This run uses the ASAP7 PDK with modified .lib files. The gates' delay, capacitance and power values were changed, so the results differ from those of the original ASAP7. The other PDK files (.lef, .gds, wire RC) are unchanged.

`config.mk`:
```
export PLATFORM = asap7
export DESIGN_NAME = pcm_tx_scheduler
export DESIGN_NICKNAME = d
export VERILOG_FILES = /design/src/rtl/pcm_tx_scheduler.sv
export SDC_FILE = /design/constraint.sdc
export NUM_CORES = 1
export LEC_CHECK = 0
export ABC_AREA = 1
export BC_NLDM_LIB_FILES = /design/modified/asap7sc7p5t_AO_RVT_FF_nldm_211120.lib /design/modified/asap7sc7p5t_INVBUF_RVT_FF_nldm_220122.lib /design/modified/asap7sc7p5t_OA_RVT_FF_nldm_211120.lib /design/modified/asap7sc7p5t_SIMPLE_RVT_FF_nldm_211120.lib /design/modified/asap7sc7p5t_SEQ_RVT_FF_nldm_220123.lib
export BUFFER_PORTS_ARGS = -buffer_cell BUFx2_ASAP7_75t_R
export CORE_ASPECT_RATIO = 0.75
export CORE_MARGIN = 1
export CORE_UTILIZATION = 55
export CORNER = BC
export DETAILED_ROUTE_END_ITERATION = 6
export PLACE_DENSITY_LB_ADDON = 0.05
export SLEW_MARGIN = 20
export SYNTH_ARGS = -nofsm -noshare
export SYNTH_HDL_FRONTEND = slang
export SYNTH_SLANG_ARGS = --single-unit
export TNS_END_PERCENT = 10
```
`constraint.sdc`:
```
# times in ps, capacitances in fF
create_clock -name clk -period 577 [get_ports clk]
set_input_delay 0 -clock clk [delete_from_list [all_inputs] [get_ports clk]]
set_output_delay 0 -clock clk [all_outputs]
set_load 5 [all_outputs]
```
`src/rtl/pcm_tx_scheduler.sv`:
```
// Paces PCM samples from a small FIFO out at one sample per CLK_DIV cycles; pulse is registered (tick+1).
// Backpressure: in_ready low in IDLE or when full; underruns emit zeros and re-prime after sustained starvation.
module pcm_tx_scheduler #(
    parameter int CLK_DIV          = 3000,
    parameter int FIFO_DEPTH       = 8,
    parameter int PRIME_LEVEL      = 4,
    parameter int UNDERRUN_REPRIME = 4
) (
    input  logic        clk,
    input  logic        reset_n,
    input  logic        enable,
    input  logic        mute,
    input  logic [15:0] in_data,
    input  logic        in_valid,
    output logic        in_ready,
    output logic [15:0] pcm_out,
    output logic        audio_valid,
    output logic        running,
    output logic [7:0]  underrun_count
);

    localparam int AW = $clog2(FIFO_DEPTH);
    localparam int OW = AW + 1;
    localparam int CW = $clog2(CLK_DIV);
    localparam int UW = $clog2(UNDERRUN_REPRIME + 1);

    typedef enum logic [1:0] {IDLE, PRIME, RUN} state_t;

    state_t         state, state_nxt;
    logic [15:0]    mem [FIFO_DEPTH];
    logic [AW-1:0]  wr_ptr, rd_ptr;
    logic [OW-1:0]  occ;
    logic [CW-1:0]  cnt;
    logic [UW-1:0]  consec;
    logic           full, empty, push, pop, tick, flush, reprime;

    assign full     = (occ == OW'(FIFO_DEPTH));
    assign empty    = (occ == '0);
    assign in_ready = (state != IDLE) && !full;
    assign push     = in_valid && in_ready;
    // A dropping enable suppresses the tick so no new pulse is launched while leaving RUN.
    assign tick     = (state == RUN) && enable && (cnt == CW'(CLK_DIV - 1));
    assign pop      = tick && !empty;
    assign reprime  = tick && empty && (consec == UW'(UNDERRUN_REPRIME - 1));
    assign flush    = !enable || (state == IDLE);

    always_comb begin
        state_nxt = state;
        case (state)
            IDLE:    if (enable) state_nxt = PRIME;
            PRIME:   if (!enable) state_nxt = IDLE;
                     else if (occ >= OW'(PRIME_LEVEL)) state_nxt = RUN;
            RUN:     if (!enable) state_nxt = IDLE;
                     else if (reprime) state_nxt = PRIME;
            default: state_nxt = IDLE;
        endcase
    end

    always_ff @(posedge clk or negedge reset_n) begin
        if (!reset_n) begin
            state   <= IDLE;
            running <= 1'b0;
        end else begin
            state   <= state_nxt;
            running <= (state_nxt == RUN);
        end
    end

    always_ff @(posedge clk) begin
        if (push && !flush) mem[wr_ptr] <= in_data;
    end

    always_ff @(posedge clk or negedge reset_n) begin
        if (!reset_n) begin
            wr_ptr <= '0;
            rd_ptr <= '0;
            occ    <= '0;
        end else if (flush) begin
            wr_ptr <= '0;
            rd_ptr <= '0;
            occ    <= '0;
        end else begin
            if (push) wr_ptr <= wr_ptr + 1'b1;
            if (pop)  rd_ptr <= rd_ptr + 1'b1;
            occ <= occ + OW'(push) - OW'(pop);
        end
    end

    // Counter idles at 0 outside RUN, so entering RUN always starts a full period.
    always_ff @(posedge clk or negedge reset_n) begin
        if (!reset_n)                         cnt <= '0;
        else if (state != RUN)                cnt <= '0;
        else if (cnt == CW'(CLK_DIV - 1))     cnt <= '0;
        else                                  cnt <= cnt + 1'b1;
    end

    always_ff @(posedge clk or negedge reset_n) begin
        if (!reset_n) begin
            consec         <= '0;
            audio_valid    <= 1'b0;
            pcm_out        <= '0;
            underrun_count <= '0;
        end else begin
            audio_valid <= tick;
            if (tick) begin
                pcm_out <= (empty || mute) ? 16'h0000 : mem[rd_ptr];
                if (!empty || reprime) consec <= '0;
                else                   consec <= consec + 1'b1;
                if (empty && underrun_count != 8'hFF)
                    underrun_count <= underrun_count + 1'b1;
            end
        end
    end

endmodule

```
`asap7_excerpts/config.mk`:
```
# Excerpt of asap7/config.mk
# The design's config.mk overrides what is set with ?=.
export DONT_USE_CELLS          = *x1p*_ASAP7* *xp*_ASAP7*
export DONT_USE_CELLS          += SDF* ICG*
export IO_PLACER_H             ?= M4
export IO_PLACER_V             ?= M5
export MIN_ROUTING_LAYER       ?= M2
export MIN_CLK_ROUTING_LAYER   ?= M4
export MAX_ROUTING_LAYER       ?= M7
```
`asap7_excerpts/tech.lef`:
```
# Excerpt of asap7/lef/asap7_tech_1x_201209.lef
LAYER M2
  TYPE ROUTING ;
  DIRECTION HORIZONTAL ;
  WIDTH 0.018 ;
  PITCH 0.045 0.036 ;
END M2
LAYER M3
  TYPE ROUTING ;
  DIRECTION VERTICAL ;
  PITCH 0.036 ;
  WIDTH 0.018 ;
END M3
LAYER M4
  TYPE ROUTING ;
  DIRECTION HORIZONTAL ;
  PITCH 0.048 ;
  WIDTH 0.024 ;
END M4
LAYER M5
  TYPE ROUTING ;
  DIRECTION VERTICAL ;
  PITCH 0.048 ;
  WIDTH 0.024 ;
END M5
LAYER M6
  TYPE ROUTING ;
  DIRECTION HORIZONTAL ;
  PITCH 0.064 ;
  WIDTH 0.032 ;
END M6
LAYER M7
  TYPE ROUTING ;
  DIRECTION VERTICAL ;
  PITCH 0.064 ;
  WIDTH 0.032 ;
  TYPE ROUTING ;
  DIRECTION VERTICAL ;
END M7
# Excerpt of asap7/lef/asap7sc7p5t_28_R_1x_220121a.lef
SITE asap7sc7p5t
  CLASS CORE ;
  SIZE 0.054 BY 0.270 ;
END asap7sc7p5t
```
`asap7_excerpts/setRC.tcl`:
```
# Excerpt of asap7/setRC.tcl
# Resistance in kohm and capacitance in fF, per um of wire. Final timing uses extracted values instead.
set_layer_rc -layer M2 -resistance 4.62311E-02 -capacitance 1.84542E-01
set_layer_rc -layer M3 -resistance 3.63251E-02 -capacitance 1.53955E-01
set_layer_rc -layer M4 -resistance 2.03083E-02 -capacitance 1.89434E-01
set_layer_rc -layer M5 -resistance 1.93005E-02 -capacitance 1.71593E-01
set_layer_rc -layer M6 -resistance 1.18619E-02 -capacitance 1.76146E-01
set_layer_rc -layer M7 -resistance 1.25311E-02 -capacitance 1.47030E-01
set_wire_rc -signal -resistance 3.23151E-02 -capacitance 1.73323E-01
set_wire_rc -clock -resistance 5.13971E-02 -capacitance 1.44549E-01
```
`asap7_excerpts/modified/cells.lib`:
```
/* modified .lib: these are not the original PDK's values */
/* An excerpt, not the whole library; the values are the modified ones that the flow read. It holds,
   for a selection of cell families, the type with the most total area after synthesis of run 1.
   Some cells of the worst setup path after layout of run 1 are included. Some of that path's arcs
   have their delay table, with only the index points near the path's slews and loads. Of an arc's
   conditions, only those that set its delay on the path are kept. Further tables are examples, with
   their first few index points only. All files have the units and conditions of the first.
   Everything else is left out. */
/* /design/modified/asap7sc7p5t_AO_RVT_FF_nldm_211120.lib (modified) */
library (asap7sc7p5t_AO_RVT_FF_nldm_211120) {
  delay_model : table_lookup;
  capacitive_load_unit (1,ff);
  leakage_power_unit : "1pW";
  time_unit : "1ps";
  voltage_unit : "1V";
  input_threshold_pct_fall : 50;
  input_threshold_pct_rise : 50;
  nom_voltage : 0.77;
  output_threshold_pct_fall : 50;
  output_threshold_pct_rise : 50;
  slew_lower_threshold_pct_fall : 10;
  slew_lower_threshold_pct_rise : 10;
  slew_upper_threshold_pct_fall : 90;
  slew_upper_threshold_pct_rise : 90;
  lu_table_template (delay_template_7x7_x1) {
    variable_1 : input_net_transition;
    variable_2 : total_output_net_capacitance;
  }
  cell (AO21x1_ASAP7_75t_R) {
    area : 0.08748;
    leakage_power () {
      value : 135.325;
    }
    pin (Y) {
      direction : output;
      function : "(A1 * A2) + (B)";
      timing () {
        related_pin : "A1";
        timing_sense : positive_unate;
        timing_type : combinational;
        cell_rise (delay_template_7x7_x1) {
          index_1 ("5, 10, 20");
          index_2 ("0.72, 1.44");
          values ( \
            "10.8288, 12.8265", \
            "11.5999, 13.6008", \
            "12.8765, 14.9141" \
          );
        }
      }
    }
    pin (A1) {
      direction : input;
      capacitance : 0.576607;
      rise_capacitance : 0.576607;
      fall_capacitance : 0.568785;
    }
    pin (A2) {
      direction : input;
      capacitance : 0.589781;
      rise_capacitance : 0.589781;
      fall_capacitance : 0.589621;
    }
    pin (B) {
      direction : input;
      capacitance : 0.590051;
      rise_capacitance : 0.582941;
      fall_capacitance : 0.590051;
    }
  }
}
/* /design/modified/asap7sc7p5t_INVBUF_RVT_FF_nldm_220122.lib (modified) */
library (asap7sc7p5t_INVBUF_RVT_FF_nldm_211120) {
  lu_table_template (delay_template_7x7_x1) {
    variable_1 : input_net_transition;
    variable_2 : total_output_net_capacitance;
  }
  cell (BUFx2_ASAP7_75t_R) {
    area : 0.0729;
    leakage_power () {
      value : 157.431;
    }
    pin (Y) {
      direction : output;
      function : "A";
      timing () {
        related_pin : "A";
        timing_sense : positive_unate;
        timing_type : combinational;
        cell_rise (delay_template_7x7_x1) {
          index_1 ("5, 10, 20");
          index_2 ("1.44, 2.88, 5.76");
          values ( \
            "11.678, 13.7827, 17.5147", \
            "13.0813, 15.1805, 18.9148", \
            "15.568, 17.6542, 21.379" \
          );
        }
      }
    }
    pin (A) {
      direction : input;
      capacitance : 0.675139;
      rise_capacitance : 0.675139;
      fall_capacitance : 0.674746;
    }
  }
  cell (INVx1_ASAP7_75t_R) {
    area : 0.04374;
    leakage_power () {
      value : 62.2969;
    }
    pin (Y) {
      direction : output;
      function : "!A";
      timing () {
        related_pin : "A";
        timing_sense : negative_unate;
        timing_type : combinational;
        cell_rise (delay_template_7x7_x1) {
          index_1 ("5, 10, 20");
          index_2 ("0.72, 1.44, 2.88");
          values ( \
            "3.91253, 5.40021, 8.31334", \
            "5.02593, 6.66703, 9.56703", \
            "6.60162, 8.7815, 12.2165" \
          );
        }
      }
    }
    pin (A) {
      direction : input;
      capacitance : 0.594833;
      rise_capacitance : 0.5948;
      fall_capacitance : 0.594833;
    }
  }
}
/* /design/modified/asap7sc7p5t_OA_RVT_FF_nldm_211120.lib (modified) */
library (asap7sc7p5t_OA_RVT_FF_nldm_211120) {
  lu_table_template (delay_template_7x7_x1) {
    variable_1 : input_net_transition;
    variable_2 : total_output_net_capacitance;
  }
  power_lut_template (power_template_7x7_x1) {
    variable_1 : input_transition_time;
    variable_2 : total_output_net_capacitance;
  }
  cell (OA21x2_ASAP7_75t_R) {
    area : 0.10206;
    leakage_power () {
      value : 151.543;
    }
    pin (Y) {
      direction : output;
      function : "(A1 * B) + (A2 * B)";
      timing () {
        related_pin : "A1";
        timing_sense : positive_unate;
        timing_type : combinational;
        cell_rise (delay_template_7x7_x1) {
          index_1 ("5, 10");
          index_2 ("1.44, 2.88");
          values ( \
            "12.1507, 14.1166", \
            "13.286, 15.2525" \
          );
        }
      }
      internal_power () {
        related_pin : "B";
        when : "(!A1 * A2)";
        rise_power (power_template_7x7_x1) {
          index_1 ("5, 10");
          index_2 ("1.44, 2.88, 5.76");
          values ( \
            "0.232155, 0.242899, 0.254871", \
            "0.225847, 0.235877, 0.248486" \
          );
        }
      }
    }
    pin (A1) {
      direction : input;
      capacitance : 0.649275;
      rise_capacitance : 0.640626;
      fall_capacitance : 0.649275;
    }
    pin (A2) {
      direction : input;
      capacitance : 0.680915;
      rise_capacitance : 0.680915;
      fall_capacitance : 0.680842;
    }
    pin (B) {
      direction : input;
      capacitance : 0.668137;
      rise_capacitance : 0.668137;
      fall_capacitance : 0.660715;
    }
  }
}
/* /design/modified/asap7sc7p5t_SIMPLE_RVT_FF_nldm_211120.lib (modified) */
library (asap7sc7p5t_SIMPLE_RVT_FF_nldm_250407) {
  lu_table_template (delay_template_7x7) {
    variable_1 : input_net_transition;
    variable_2 : total_output_net_capacitance;
  }
  power_lut_template (power_template_7x7) {
    variable_1 : input_transition_time;
    variable_2 : total_output_net_capacitance;
  }
  cell (AND3x1_ASAP7_75t_R) {
    area : 0.08748;
    cell_leakage_power : 106.396;
    leakage_power () {
      value : 106.396;
    }
    pin (Y) {
      direction : output;
      function : "(A * B * C)";
      timing () {
        related_pin : "A";
        timing_sense : positive_unate;
        timing_type : combinational;
        cell_rise (delay_template_7x7) {
          index_1 ("5, 10");
          index_2 ("0.72, 1.44, 2.88");
          values ( \
            "13.7896, 16.0307, 19.8577", \
            "14.8889, 17.1176, 20.9386" \
          );
        }
      }
    }
    pin (A) {
      direction : input;
      capacitance : 0.542257;
      rise_capacitance : 0.54151;
      fall_capacitance : 0.542257;
    }
    pin (B) {
      direction : input;
      capacitance : 0.508331;
      rise_capacitance : 0.508331;
      fall_capacitance : 0.499059;
    }
    pin (C) {
      direction : input;
      capacitance : 0.535696;
      rise_capacitance : 0.535696;
      fall_capacitance : 0.525787;
    }
  }
  cell (FAx1_ASAP7_75t_R) {
    area : 0.20412;
    cell_leakage_power : 190.513;
    leakage_power () {
      value : 190.513;
    }
    pin (CON) {
      direction : output;
      function : "(!A * !B) + (!A * !CI) + (!B * !CI)";
      timing () {
        related_pin : "CI";
        timing_sense : negative_unate;
        timing_type : combinational;
        when : "(!A * B)";
        cell_rise (delay_template_7x7) {
          index_1 ("10, 20");
          index_2 ("0.72, 1.44, 2.88");
          values ( \
            "12.9632, 16.3625, 22.9968", \
            "15.6443, 19.0284, 25.6695" \
          );
        }
      }
    }
    pin (SN) {
      direction : output;
      function : "(A * B * !CI) + (A * !B * CI) + (!A * B * CI) + (!A * !B * !CI)";
    }
    pin (A) {
      direction : input;
      capacitance : 2.28847;
      rise_capacitance : 2.28847;
      fall_capacitance : 2.28637;
    }
    pin (B) {
      direction : input;
      capacitance : 2.51102;
      rise_capacitance : 2.50736;
      fall_capacitance : 2.51102;
    }
    pin (CI) {
      direction : input;
      capacitance : 1.84944;
      rise_capacitance : 1.84692;
      fall_capacitance : 1.84944;
    }
  }
  cell (NAND2x1_ASAP7_75t_R) {
    area : 0.08748;
    cell_leakage_power : 108.074;
    leakage_power () {
      value : 108.074;
    }
    pin (Y) {
      direction : output;
      function : "(!A) + (!B)";
      timing () {
        related_pin : "B";
        timing_sense : negative_unate;
        timing_type : combinational;
        cell_rise (delay_template_7x7) {
          index_1 ("5, 10, 20");
          index_2 ("1.44, 2.88, 5.76");
          values ( \
            "7.48088, 11.0495, 17.9663", \
            "8.92475, 12.5012, 19.4666", \
            "11.556, 15.5383, 22.5166" \
          );
        }
      }
      internal_power () {
        related_pin : "B";
        rise_power (power_template_7x7) {
          index_1 ("5, 10, 20");
          index_2 ("0.72, 1.44");
          values ( \
            "0.269352, 0.294488", \
            "0.245665, 0.267473", \
            "0.237291, 0.250337" \
          );
        }
      }
    }
    pin (A) {
      direction : input;
      capacitance : 0.906343;
      rise_capacitance : 0.906343;
      fall_capacitance : 0.87806;
    }
    pin (B) {
      direction : input;
      capacitance : 0.907662;
      rise_capacitance : 0.90631;
      fall_capacitance : 0.907662;
    }
  }
  cell (NOR2x1_ASAP7_75t_R) {
    area : 0.08748;
    cell_leakage_power : 43.1205;
    leakage_power () {
      value : 43.1205;
    }
    pin (Y) {
      direction : output;
      function : "(!A * !B)";
      timing () {
        related_pin : "B";
        timing_sense : negative_unate;
        timing_type : combinational;
        cell_rise (delay_template_7x7) {
          index_1 ("20, 40, 80");
          index_2 ("1.44, 2.88, 5.76");
          values ( \
            "14.521, 19.9694, 29.1114", \
            "18.4291, 25.5433, 36.7099", \
            "23.5817, 32.9735, 47.6318" \
          );
        }
      }
    }
    pin (A) {
      direction : input;
      capacitance : 1.07855;
      rise_capacitance : 1.04222;
      fall_capacitance : 1.07855;
    }
    pin (B) {
      direction : input;
      capacitance : 1.09315;
      rise_capacitance : 1.09315;
      fall_capacitance : 1.09121;
    }
  }
  cell (OR4x2_ASAP7_75t_R) {
    area : 0.11664;
    pin (Y) {
      direction : output;
      function : "(A) + (B) + (C) + (D)";
      timing () {
        related_pin : "A";
        timing_sense : positive_unate;
        timing_type : combinational;
        cell_fall (delay_template_7x7) {
          index_1 ("10, 20, 40");
          index_2 ("11.52, 23.04");
          values ( \
            "31.3207, 41.3952", \
            "33.0849, 43.1638", \
            "36.894, 46.9966" \
          );
        }
      }
    }
    pin (A) {
      direction : input;
      capacitance : 0.781774;
      rise_capacitance : 0.781774;
      fall_capacitance : 0.780408;
    }
    pin (B) {
      direction : input;
      capacitance : 0.730624;
      rise_capacitance : 0.716705;
      fall_capacitance : 0.730624;
    }
    pin (C) {
      direction : input;
      capacitance : 0.727903;
      rise_capacitance : 0.71339;
      fall_capacitance : 0.727903;
    }
    pin (D) {
      direction : input;
      capacitance : 0.749361;
      rise_capacitance : 0.733055;
      fall_capacitance : 0.749361;
    }
  }
  cell (OR5x1_ASAP7_75t_R) {
    area : 0.11664;
    cell_leakage_power : 99.828;
    leakage_power () {
      value : 99.828;
    }
    pin (Y) {
      direction : output;
      function : "(A) + (B) + (C) + (D) + (E)";
    }
    pin (A) {
      direction : input;
      capacitance : 0.675135;
      rise_capacitance : 0.675135;
      fall_capacitance : 0.672869;
    }
    pin (B) {
      direction : input;
      capacitance : 0.621749;
      rise_capacitance : 0.60819;
      fall_capacitance : 0.621749;
    }
    pin (C) {
      direction : input;
      capacitance : 0.619364;
      rise_capacitance : 0.605147;
      fall_capacitance : 0.619364;
    }
    pin (D) {
      direction : input;
      capacitance : 0.619847;
      rise_capacitance : 0.604526;
      fall_capacitance : 0.619847;
    }
    pin (E) {
      direction : input;
      capacitance : 0.668362;
      rise_capacitance : 0.652065;
      fall_capacitance : 0.668362;
    }
  }
  cell (TIEHIx1_ASAP7_75t_R) {
    area : 0.04374;
    cell_leakage_power : 1.32321;
    leakage_power () {
      value : 1.32321;
    }
    pin (H) {
      direction : output;
      function : "1";
    }
  }
  cell (XOR2x2_ASAP7_75t_R) {
    area : 0.16038;
    cell_leakage_power : 193.996;
    leakage_power () {
      value : 193.996;
    }
    pin (Y) {
      direction : output;
      function : "(A * !B) + (!A * B)";
      timing () {
        related_pin : "A";
        timing_sense : non_unate;
        timing_type : combinational;
        cell_rise (delay_template_7x7) {
          index_1 ("5, 10");
          index_2 ("1.44, 2.88");
          values ( \
            "22.2974, 24.7928", \
            "23.7137, 26.2132" \
          );
        }
      }
    }
    pin (A) {
      direction : input;
      capacitance : 1.0257;
      rise_capacitance : 0.946281;
      fall_capacitance : 1.0257;
    }
    pin (B) {
      direction : input;
      capacitance : 1.11419;
      rise_capacitance : 1.11419;
      fall_capacitance : 1.10746;
    }
  }
}
/* /design/modified/asap7sc7p5t_SEQ_RVT_FF_nldm_220123.lib (modified) */
library (asap7sc7p5t_SEQ_RVT_FF_nldm_220123) {
  lu_table_template (delay_template_7x7) {
    variable_1 : input_net_transition;
    variable_2 : total_output_net_capacitance;
  }
  power_lut_template (passive_power_template_7x1) {
    variable_1 : input_transition_time;
  }
  cell (DFFASRHQNx1_ASAP7_75t_R) {
    area : 0.37908;
    pin (QN) {
      direction : output;
      function : "IQN";
      timing () {
        related_pin : "CLK";
        timing_sense : non_unate;
        timing_type : rising_edge;
        cell_fall (delay_template_7x7) {
          index_1 ("5, 10, 20");
          index_2 ("2.88, 5.76, 11.52");
          values ( \
            "50.4971, 60.9011, 77.6798", \
            "52.1581, 62.5589, 79.3369", \
            "55.187, 65.5884, 82.3635" \
          );
        }
      }
    }
    pin (CLK) {
      direction : input;
      capacitance : 0.558499;
      rise_capacitance : 0.558499;
      fall_capacitance : 0.558283;
    }
    pin (D) {
      direction : input;
      capacitance : 0.692006;
      rise_capacitance : 0.692006;
      fall_capacitance : 0.688767;
    }
    pin (RESETN) {
      direction : input;
      capacitance : 0.891229;
      rise_capacitance : 0.891229;
      fall_capacitance : 0.888336;
    }
    pin (SETN) {
      direction : input;
      capacitance : 1.29255;
      rise_capacitance : 1.28994;
      fall_capacitance : 1.29255;
    }
    ff (IQN,IQNN) {
      clear : "!SETN";
      clocked_on : "CLK";
      next_state : "!D";
      preset : "!RESETN";
    }
  }
  cell (DFFHQNx1_ASAP7_75t_R) {
    area : 0.2916;
    leakage_power () {
      value : 307.424;
    }
    pin (QN) {
      direction : output;
      function : "IQN";
    }
    pin (CLK) {
      direction : input;
      capacitance : 0.579431;
      rise_capacitance : 0.574368;
      fall_capacitance : 0.579431;
      internal_power () {
        when : "(!D * !QN)";
        fall_power (passive_power_template_7x1) {
          index_1 ("5, 10");
          values ( \
            "0.489058, 0.485111" \
          );
        }
      }
    }
    pin (D) {
      direction : input;
      capacitance : 0.689698;
      rise_capacitance : 0.689698;
      fall_capacitance : 0.687374;
    }
    ff (IQN,IQNN) {
      clocked_on : "CLK";
      next_state : "!D";
    }
  }
}
```
# results with the modified .lib
; The excerpt's cells in the synthesized netlist of run 1
[synth_cells_by_type]
columns = cell_type, n, area_um2
row1 = DFFHQNx1, 128, 37.325
row2 = DFFASRHQNx1, 52, 19.712
row3 = NAND2x1, 216, 18.896
row4 = OA21x2, 131, 13.370
row5 = AO21x1, 90, 7.873
row6 = BUFx2, 43, 3.135
row7 = INVx1, 61, 2.668
row8 = XOR2x2, 7, 1.123
row9 = AND3x1, 12, 1.050
row10 = OR5x1, 9, 1.050
row11 = NOR2x1, 8, 0.700
row12 = FAx1, 1, 0.204
row13 = OR4x2, 1, 0.117
row14 = TIEHIx1, 1, 0.044
row15 = types not in the excerpt (21), 138, 15.805
row16 = total, 898, 123.070

; Slew, load and delay along the final worst setup path of run 1
; Loads are pin plus wire capacitance. Wire resistance can move a delay away from a plain table lookup.
[layout_path_start]
kind = reg2reg
launch_clk_at_ps = 60.6
[layout_arcs]
columns = cell_type, pins, edge_in_out, input_wire_delay_ps, in_slew_ps, fanout, output_load_fF, arc_delay_ps
row1 = DFFASRHQNx1, CLK->QN, rise->fall, 0.0, 13.5, 4, 3.93, 56.8
row2 = NOR2x1, B->Y, fall->rise, 0.5, 36.0, 3, 3.12, 25.1
row3 = NAND2x1, A->Y, rise->fall, 0.6, 34.4, 2, 1.55, 10.0
row4 = OR4x2, A->Y, fall->fall, 0.1, 12.0, 22, 20.55, 37.2
row5 = NOR2x1, B->Y, fall->rise, 3.9, 46.5, 2, 2.03, 22.3
row6 = NAND2x1, B->Y, rise->fall, 0.1, 29.4, 3, 3.10, 14.4
row7 = NAND2x1, B->Y, fall->rise, 0.3, 19.5, 2, 1.96, 12.8
row8 = NAND2x1, B->Y, rise->fall, 0.1, 17.6, 1, 1.96, 9.7
row9 = FAx1, CI->CON, fall->rise, 0.1, 12.9, 2, 1.78, 18.7
row10 = OR2x2, A->Y, rise->rise, 0.1, 31.0, 1, 0.70, 13.5
row11 = AND3x1, A->Y, rise->rise, 0.1, 4.3, 1, 0.80, 13.9
[layout_capture]
t_arrival_ps = 300.7
required_time_ps = 622.2
path_slack_ps = 321.4

# results with the modified .lib
==> reports/summary.txt, run 1 <==
=====================================================================================
Status                                                                   finished, final reports clean
Die Y-Extent                                                                  15.0 µm
Insertion delay of the later-clocked pin in the worst-skew pair                 61 ps
Effective utilization at floorplan                                              56.3%
Placement row count                                                                47
Clock-pin slew of the registers on the worst-case setup and hold paths          14 ps
Library cells used by synthesis                                                    35
Drt total wl                                                                  2370 µm
Total negative slack                                                             0 ps
Static Leak                                                                    146 nW
CP max stage delay                                                              57 ps
WL per Instance                                                               2.01 µm
Type of destination of the critical path                                     register
CTS tree                                                                         done
M3 Routed Length                                                              1100 µm
Area Growth Syn to Fin                                                          14.7%
Depth of the most critical reg-to-reg path                                         10
Maximum clock skew at final layout                                            4.67 ps
Number of vias per cell after detailed routing                                   7.17
Antenna diode instance count                                                        0
CTS sink cnt                                                                      180
Main flop type after synthesis                                           DFFHQNx1_ASAP7_75t_R
Detailed-placement wirelength estimate                                        1490 µm
Worst hold path startpoint                                                 in_data[2]
Design Area, Final                                                            141 µm²
Most used cells in the layout excluding fill and tap cells               NAND2x1_ASAP7_75t_R (216), BUFx2_ASAP7_75t_R (155), OA21x2_ASAP7_75t_R (131), DFFHQNx1_ASAP7_75t_R (128), AO21x1_ASAP7_75t_R (90)
Yosys warning total                                                                 1
Cell accounting for the most synthesized area                            DFFHQNx1_ASAP7_75t_R
Area after detailed placement                                                 128 µm²
Synthesis-stage register bit count                                                180
Critical path class                                                      register to register
Wire length of the first global-routing pass                                  3820 µm
Arrival time at the worst endpoint                                             301 ps
Pwr per Cell Area                                                         5900 nW/µm²
Ratio of cells with drive above 1 in the final layout                           33.2%
DRC violation count after routing                                                   0
Wl on M2                                                                      1020 µm
WP data required                                                               622 ps
Final-report max-slew violation count                                               0
Cell type group with the largest total delay on the critical path        simple AND/OR/NAND/NOR gates
Beginning of the worst register-to-register path                               cnt[0]
Slew at the pin closest to its max-slew limit                                  227 ps
Peak fanout along the critical path                                                22
Mapped Area                                                                   123 µm²
# IOs                                                                              48
Remaining number of nets flagged by the antenna check after routing                 0
Vias in the first global route                                                  7,711
Slowest library cell on the worst path                                   DFFASRHQNx1_ASAP7_75t_R
Mean instance size in the synthesized netlist                               0.137 µm²
Max-slew headroom at the worst pin                                              28.9%
Leading cell type in the layout, fill and taps excluded                  NAND2x1_ASAP7_75t_R
Startpoint kind of the worst setup timing path                               register
Gates resized, CTS repair                                                           0
Final period util                                                               44.3%
Highest attainable clock frequency                                           3.91 GHz
Async set-or-reset flop fraction in the synthesized netlist                     28.9%
Capture instance of the worst register-to-register path                        occ[2]
Maximum vdd drop                                                              2490 µV
Setup violations, final                                                             0
Die ar.                                                                       288 µm²
Initial DRC Count                                                                 173
Critical path, cell by cell                                              NOR2x1 -> NAND2x1 -> OR4x2 -> NOR2x1 -> NAND2x1 -> NAND2x1 -> NAND2x1 -> FAx1 -> OR2x2 -> AND3x1
Count of H-tree levels built during CTS                                             4
Unrepaired setup endpoints after global routing                                 false
Global router's overall resource usage                                          10.3%
Top-area cell type share of the netlist area                                    30.3%
Final weighted congestion of routability-driven global placement                0.536
Cell types with the largest area share after synthesis                   DFFHQNx1_ASAP7_75t_R (30%), DFFASRHQNx1_ASAP7_75t_R (16%), NAND2x1_ASAP7_75t_R (15%)
Hold Path Stages                                                                    6
Residual overflow from global routing                                               0
Number of port buffers                                                             47
Clock Tree Root                                                          BUFx4_ASAP7_75t_R
Hold Fails Final Rpt                                                                0
Area of the core                                                              219 µm²
Number of buffers created by CTS                                                   17
Die W                                                                         19.3 µm
Post-synthesis cell count                                                         898
Crit path top cell by count                                              NAND2x1_ASAP7_75t_R
Deepest clock path buffer count                                                     2
Time the final worst path needs with I/O delays and setup                      256 ps
# Max-Cap Violations                                                                0
Slack of the worst reg-to-reg path                                             321 ps
M4 Routed Length                                                               217 µm
Vias after detailed routing                                                     8,455
Count of buffer and inverter cells on the critical path                             0
Largest net degree at the start of global routing                                  66
Number of iterations in the first detailed-routing pass                             4
Sequential share of the synthesized area                                        46.3%
Destination of the worst hold path                                          mem[3][2]
NumNets Final                                                                   1,095
Path type of the worst min-delay path                                    primary input to register
=====================================================================================
## routing by layer
| layer | part of all wire (%) | global-route usage, % |
|---|---|---|
| M7 | 0 | 0 |
| M2 | 43 | 26.5 |
| M3 | 46 | 19.3 |
| M6 | 0 | 0 |
| M5 | 1.4 | 1.99 |
| M4 | 9.1 | 2.93 |
## final cells by class
cell class | instances | area [µm²]
clock buffers | 21 | 4.11
clock inverters | 10 | 1.40
fillers | 1103 | 77.4
inverters | 72 | 3.37
multi-input cells | 590 | 58.1
flip-flops and latches | 180 | 57.0
well taps | 94 | 2.74
tie cells | 52 | 2.27
repair buffers | 160 | 12.2
## cell families (layout without fill, tap and decap cells)
| family | Yosys count | after routing | share of synthesized area (%) |
|---|---|---|---|
| adder cells (fa/ha/maj) | 1 | 1 | 0.166 |
| other | 1 | 52 | 0.0355 |
| XOR/XNOR | 9 | 9 | 1.17 |
| AO/OA/AOI/OAI | 305 | 305 | 25.5 |
| flip-flops | 180 | 180 | 46.3 |
| AND/OR/NAND/NOR | 275 | 275 | 20.4 |
| buffers and inverters | 127 | 263 | 6.40 |
## sequential cells by signal, indices dropped and copies added (netlist names), 3 cells and up
register        cells
mem               128
pcm_out            16
cnt                12
underrun_count      8
occ                 4
consec              3
rd_ptr              3
wr_ptr              3
## cell usage after synthesis (9+ instances only)
cell / count
AND3x1_ASAP7_75t_R: 12
BUFx2_ASAP7_75t_R: 43
NAND2x2_ASAP7_75t_R: 9
DFFHQNx1_ASAP7_75t_R: 128
AO32x1_ASAP7_75t_R: 16
OR5x1_ASAP7_75t_R: 9
AO21x1_ASAP7_75t_R: 90
INVx1_ASAP7_75t_R: 61
DFFASRHQNx1_ASAP7_75t_R: 52
OA21x2_ASAP7_75t_R: 131
OAI21x1_ASAP7_75t_R: 11
AO22x1_ASAP7_75t_R: 16
NAND2x1_ASAP7_75t_R: 216
AOI21x1_ASAP7_75t_R: 37
## metrics by stage
stage               power [mW]  hold slack (ps)  utilization [%]  setup WS (ps)  cells
floorplan                0.408            -18.3                -            354    949
detailed placement       0.426             16.2             58.4            329   1039
CTS                      0.835          0.00475             64.4            324   1174
finish                   0.833            0.804             64.6            321   1179
global route             0.856           0.0292             64.6            313   1179
global placement         0.424             16.0             58.2            275   1037
## power breakdown
group          internal, mW  leakage, nW  switching, mW
Clock                 0.203         8.14          0.195
Combinational        0.0675         93.3         0.0473
Sequential            0.301         44.2         0.0184
## what timing repair did
item | CTS | global route
hold buffers | 104 | 3
setup buffers | 0 | 0
endpoints found under the hold margin | 209 | 10
## how the worst max path moves through the flow
stage,startpoint,to,slack [ps],depth (start not counted)
after floorplan,occ[2],occ[2],354,9
after global placement,rd_ptr[1],pcm_out[6],275,6
after detailed placement,rd_ptr[1],pcm_out[4],329,7
after CTS,cnt[0],occ[2],324,10
after global routing,cnt[0],occ[2],313,10
final,cnt[0],occ[2],321,10
## worst min-delay path, cell delays in order
cell,delay [ps]
BUFx2_ASAP7_75t_R,10
BUFx2_ASAP7_75t_R,11
BUFx2_ASAP7_75t_R,12
BUFx2_ASAP7_75t_R,11
BUFx2_ASAP7_75t_R,16
OA21x2_ASAP7_75t_R,14
Note: power is estimated with default switching activity, not from simulation.
==> inputs of run 2 (changes only) <==
- clock period: 577 -> 260 ps (I/O delays scaled with it)
# results with the modified .lib
==> run 2 against run 1 <==
Effect of this change: the run now ends with hold timing unresolved; global-route usage increased by 0.19 points; register-to-register slack worse by 310 ps; final cell count grew 1.2%; largest cell class unchanged; highest routed layer unchanged.
==> reports/summary.txt, run 2 (synthesis gave the netlist of run 1 again) <==
=====================================================================================
Detailed-placement wirelength estimate                                        1590 µm
Number of placed cells counting well taps                                       1,054
Drt total wl                                                                  2420 µm
Wl on M2                                                                      1010 µm
Vias after detailed routing                                                     8,609
Count of buffer and inverter cells on the critical path                             6
M3 Routed Length                                                              1140 µm
Type of destination of the critical path                                     register
Register with the highest flop count                                              mem
Static Leak                                                                    150 nW
Slew at the pin closest to its max-slew limit                                  212 ps
Largest registers in the final layout                                    mem (128), pcm_out (16), cnt (12)
Number of buffers created by CTS                                                   17
Maximum vdd drop                                                              5500 µV
Highest attainable clock frequency                                           4.02 GHz
Deepest clock path buffer count                                                     2
Post-layout instance count excluding filler cells                               1,193
Remaining number of nets flagged by the antenna check after routing                 0
Vias in the first global route                                                  8,123
Max-slew headroom at the worst pin                                              33.7%
CTS tree                                                                         done
Path type of the worst min-delay path                                    primary input to asynchronous set/reset pin
CTS sink cnt                                                                      180
Antenna diode instance count                                                        0
Global router's overall resource usage                                          10.5%
Depth of the most critical reg-to-reg path                                         14
WL per Instance                                                               2.02 µm
Count of H-tree levels built during CTS                                             4
Initial DRC Count                                                                 119
Final weighted congestion of routability-driven global placement                0.562
Capture instance of the worst register-to-register path                    mem[4][13]
Total negative slack                                                             0 ps
Final-report max-slew violation count                                               0
NumNets Final                                                                   1,108
Number of vias per cell after detailed routing                                   7.22
Failing checks                                                            hold timing
Die ar.                                                                       288 µm²
Final hold slack                                                             -3.20 ps
CP max stage delay                                                              63 ps
Number of iterations in the first detailed-routing pass                             4
DRC violation count after routing                                                   0
Cell type group with the largest total delay on the critical path        simple AND/OR/NAND/NOR gates
Slowest library cell on the worst path                                   DFFASRHQNx1_ASAP7_75t_R
# Max-Cap Violations                                                                0
Number of setup buffers added after CTS                                             0
Startpoint kind of the worst setup timing path                               register
Hold Fails Final Rpt                                                                3
Residual overflow from global routing                                               0
# IOs                                                                              48
Gates resized, CTS repair                                                           0
Die W                                                                         19.3 µm
Setup violations, final                                                             0
Die Y-Extent                                                                  15.0 µm
Leading cell type in the layout, fill and taps excluded                  NAND2x1_ASAP7_75t_R
WP data required                                                               311 ps
Time the final worst path needs with I/O delays and setup                      249 ps
Area Growth Syn to Fin                                                          15.6%
Crit path top cell by count                                              NAND2x1_ASAP7_75t_R
Status                                                                   finished with violations
Peak fanout along the critical path                                                32
Wire length of the first global-routing pass                                  3940 µm
Placement row count                                                                47
Arrival time at the worst endpoint                                             300 ps
Clock Tree Root                                                          BUFx4_ASAP7_75t_R
Number of port buffers                                                             47
Beginning of the worst register-to-register path                               occ[2]
Largest net degree at the start of global routing                                  53
Area of the core                                                              219 µm²
Unrepaired setup endpoints after global routing                                 false
Insertion delay of the later-clocked pin in the worst-skew pair                 63 ps
M4 Routed Length                                                               229 µm
Maximum clock skew at final layout                                            6.43 ps
Critical path, cell by cell                                              NAND2x1 -> OAI22x1 -> INVx3 -> NAND2x2 -> BUFx2 -> INVx3 -> NAND2x1 -> INVx2 -> NAND2x1 -> INVx2 -> NAND2x2 -> NAND2x1 -> OA21x2 -> BUFx2
Ratio of cells with drive above 1 in the final layout                           34.2%
Slack of the worst reg-to-reg path                                              11 ps
Final period util                                                               95.8%
Flip-flop count of the largest register after layout                              128
Clock-pin slew of the registers on the worst-case setup and hold paths          19 ps
Effective utilization at floorplan                                              56.3%
Critical path class                                                      register to register
Most used cells in the layout excluding fill and tap cells               NAND2x1_ASAP7_75t_R (216), BUFx2_ASAP7_75t_R (154), OA21x2_ASAP7_75t_R (131), DFFHQNx1_ASAP7_75t_R (128), AO21x1_ASAP7_75t_R (90)
Pwr per Cell Area                                                        13,100 nW/µm²
=====================================================================================
run 2: cell type report:
type	instances	area, µm²
clock buffers	19	3.72
clock inverters	13	1.79
fillers	1142	76.3
inverters	72	3.37
multi-input cells	590	58.1
flip-flops and latches	180	57.0
well taps	94	2.74
tie cells	52	2.27
repair buffers	173	13.2
run 2: how the worst max path moves through the flow:
stage	slack [ps]	from	cells past startpoint	end
5_1_grt	6	occ[2]	14	mem[4][13]
3_3_place_gp	34	cnt[0]	10	occ[2]
2_1_floorplan	37	occ[2]	9	occ[2]
4_1_cts	18	occ[2]	14	mem[4][13]
3_5_place_dp	30	cnt[0]	10	occ[2]
6_report	11	occ[2]	14	mem[4][13]
run 2: power breakdown:
part           switching [mW]  leakage [nW]  internal, mW
combinational           0.111          97.1         0.151
sequential             0.0413          44.2         0.668
clock                   0.463          8.59         0.437
total                   0.615           150          1.26
run 2: tightest hold or removal path, stage by stage:
cell and delay, ps:
BUFx2_ASAP7_75t_R 9, BUFx2_ASAP7_75t_R 10, BUFx2_ASAP7_75t_R 11, BUFx2_ASAP7_75t_R 10
BUFx2_ASAP7_75t_R 51
run 2: metrics by stage:
stage	worst slack [ps]	utilization, %	power [mW]	hold WS (ps)	cell area, µm²
after CTS	18.2	65.1	1.87	0.214	142
after global routing	6.35	65.1	1.92	0.106	142
after floorplan	37.1	-	0.905	-18.3	125
final	11.0	65.1	1.87	-3.20	142
after detailed placement	29.9	59.0	0.953	16.5	129
after global placement	34.4	59.0	0.949	16.7	129
run 2: repair_timing:
action / CTS / global route
hold buffers: 107 / 0
setup endpoints to repair: 0 / 0
endpoints found under the hold margin: 212 / 0
run 2: metal layers:
| layer | share of wire [%] | GRT usage [%] |
|---|---|---|
| M2 | 42 | 26.4 |
| M3 | 47 | 20.2 |
| M4 | 9.5 | 2.85 |
| M5 | 1.4 | 2.05 |
| M6 | 0 | 0 |
| M7 | 0 | 0 |
==> inputs of run 3 (changes only) <==
- BUFFER_PORTS_ARGS: -buffer_cell BUFx2_ASAP7_75t_R -> default
- CTS_CLUSTER_DIAMETER: default -> 8
- DONT_BUFFER_PORTS: default -> 1
# results with the modified .lib
==> run 3 against run 2 <==
Effect of this change: the flow now finishes without violations; clock skew fell by 1.8 ps; critical path depth did not move; die area did not move; final cell count fell by 0.67%; non-clock buffer count fell by 8; setup slack got worse by 8.5 ps; count of clock-buffer cells in the layout fell by 1; wire length fell by 0.58%; utilization barely moved; first-iteration DRC count rose by 37%; critical path type unchanged; largest cell class unchanged.
==> reports/summary.txt, run 3 (synthesis gave the netlist of run 1 again) <==
=====================================================================================
Die Y-Extent                                                                  15.0 µm
Type of destination of the critical path                                     register
Number of placed cells counting well taps                                       1,005
Antenna diode instance count                                                        0
Net switching power                                                          0.625 mW
Critical path class                                                      register to register
Most used cells in the layout excluding fill and tap cells               NAND2x1_ASAP7_75t_R (216), BUFx2_ASAP7_75t_R (145), OA21x2_ASAP7_75t_R (131), DFFHQNx1_ASAP7_75t_R (128), AO21x1_ASAP7_75t_R (90)
Die W                                                                         19.3 µm
Startpoint kind of the worst setup timing path                               register
Critical path, cell by cell                                              INVx2 -> OAI22x1 -> INVx3 -> NAND2x2 -> BUFx2 -> INVx3 -> NAND2x1 -> BUFx2 -> INVx2 -> NAND2x1 -> INVx2 -> NAND2x2 -> OA21x2 -> BUFx2
DRC violation count after routing                                                   0
Deepest clock path buffer count                                                     2
Internal Power                                                                1.26 mW
CP max stage delay                                                              56 ps
Clock power frac                                                                48.2%
Gates resized, CTS repair                                                           0
Slew at the pin closest to its max-slew limit                                  225 ps
CTS tree                                                                         done
Insertion delay of the later-clocked pin in the worst-skew pair                 62 ps
Final core utilization                                                          65.1%
Number of vias per cell after detailed routing                                   7.15
Highest attainable clock frequency                                           3.88 GHz
Leading cell type in the layout, fill and taps excluded                  NAND2x1_ASAP7_75t_R
Max-slew headroom at the worst pin                                              29.8%
Detailed-placement wirelength estimate                                        1500 µm
Arrival time at the worst endpoint                                             311 ps
# IOs                                                                              48
Wire length of the first global-routing pass                                  3880 µm
Die ar.                                                                       288 µm²
Static Leak                                                                    149 nW
WP data required                                                               314 ps
Flip-flop count of the largest register after layout                              128
Final-report max-slew violation count                                               0
Placement row count                                                                47
Register with the highest flop count                                              mem
NumNets Final                                                                   1,100
Largest net degree at the start of global routing                                  53
Clock Tree Root                                                          BUFx4_ASAP7_75t_R
Residual overflow from global routing                                               0
Status                                                                   finished, final reports clean
Count of H-tree levels built during CTS                                             4
Number of iterations in the first detailed-routing pass                             4
Time the final worst path needs with I/O delays and setup                      258 ps
Setup violations, final                                                             0
WL per Instance                                                               2.03 µm
Area Growth Syn to Fin                                                          15.6%
Final setup margin                                                            2.49 ps
Final weighted congestion of routability-driven global placement                0.558
Clock-pin slew of the registers on the worst-case setup and hold paths          14 ps
Vias in the first global route                                                  7,845
Fraction of power consumed by sequential logic                                  37.7%
Drt total wl                                                                  2400 µm
CTS sink cnt                                                                      180
Combinational share of power                                                    14.1%
# Max-Cap Violations                                                                0
Power after layout                                                            1.88 mW
Effective utilization at floorplan                                              56.3%
Proportion of total power due to net switching                                  33.2%
Largest registers in the final layout                                    mem (128), pcm_out (16), cnt (12)
Global router's overall resource usage                                          10.4%
Area of the core                                                              219 µm²
Total negative slack                                                             0 ps
Remaining number of nets flagged by the antenna check after routing                 0
Final period util                                                               99.0%
Maximum vdd drop                                                              5390 µV
Ratio of cells with drive above 1 in the final layout                           33.8%
Initial DRC Count                                                                 163
Number of buffers created by CTS                                                   17
Post-layout instance count excluding filler cells                               1,185
Number of port buffers                                                              0
Worst slack at placement                                                      30.7 ps
Maximum clock skew at final layout                                            4.62 ps
Vias after detailed routing                                                     8,477
Pwr per Cell Area                                                        13,200 nW/µm²
Hold Fails Final Rpt                                                                0
Slowest library cell on the worst path                                   DFFASRHQNx1_ASAP7_75t_R
Peak fanout along the critical path                                                32
Path type of the worst min-delay path                                    primary input to register
Unrepaired setup endpoints after global routing                                  true
=====================================================================================
[run 3: per-layer routing]
metal	track usage [%]	vias up	wire length [µm]	part of all wire (%)
M2	27.5	4673	1050	44
M7	0	-	0	0
M4	2.77	39	238	9.9
M3	19.1	468	1080	45
M1	-	3297	-	-
M5	1.78	0	33	1.4
M6	0	0	0	0
[run 3: worst max-delay path: cells and delay by family (launching register included)]
family / cells / cell delay, ps
buffers and inverters: 8 / 86
flip-flops: 1 / 56
AO/OA/AOI/OAI: 2 / 34
AND/OR/NAND/NOR: 4 / 61
[run 3: cell type report]
cell class | instances | area [µm²]
tie | 52 | 2.27
timing repair buffer | 165 | 12.4
tap | 94 | 2.74
clock buffer | 18 | 3.69
fill | 1080 | 76.3
multi-input combinational | 590 | 58.1
inverter | 72 | 3.37
sequential | 180 | 57.0
clock inverter | 14 | 2.60
[run 3: repair_timing]
action,4_1_cts,5_1_grt
hold buffers,144,1
setup buffers,0,3
setup endpoints to repair,0,13
endpoints found under the hold margin,217,2
[run 3: stage by stage]
step	area (µm²)	hold WS, ps
global placement	125	-17.1
CTS	142	0.0833
detailed placement	125	-17.1
finish	142	0.345
global route	142	0.0387
floorplan	125	-18.3
[run 3: path summary, 6_finish.rpt]
| check | start | end | slack (ps) | cells past startpoint |
|---|---|---|---|---|
| worst max-delay path | running | mem[4][15] | 2 | 14 |
| worst min-delay path | in_data[12] | mem[4][12] | 0.3 | 6 |
| worst max register to register | running | mem[4][15] | 2 | 14 |
| worst min register to register | consec[1] | consec[1] | 40 | 1 |
| max in group asynchronous | reset_n | underrun_count[0] | 183 | 6 |
| min in group asynchronous | reset_n | pcm_out[10] | 4 | 6 |
[run 3: power by group through the flow]
stage / registers, mW / logic, mW / clock network, mW
floorplan: 0.726 / 0.179 / 0
detailed placement: 0.729 / 0.197 / 0
global route: 0.712 / 0.277 / 0.947
global placement: 0.728 / 0.194 / 0
finish: 0.710 / 0.265 / 0.908
CTS: 0.710 / 0.262 / 0.914
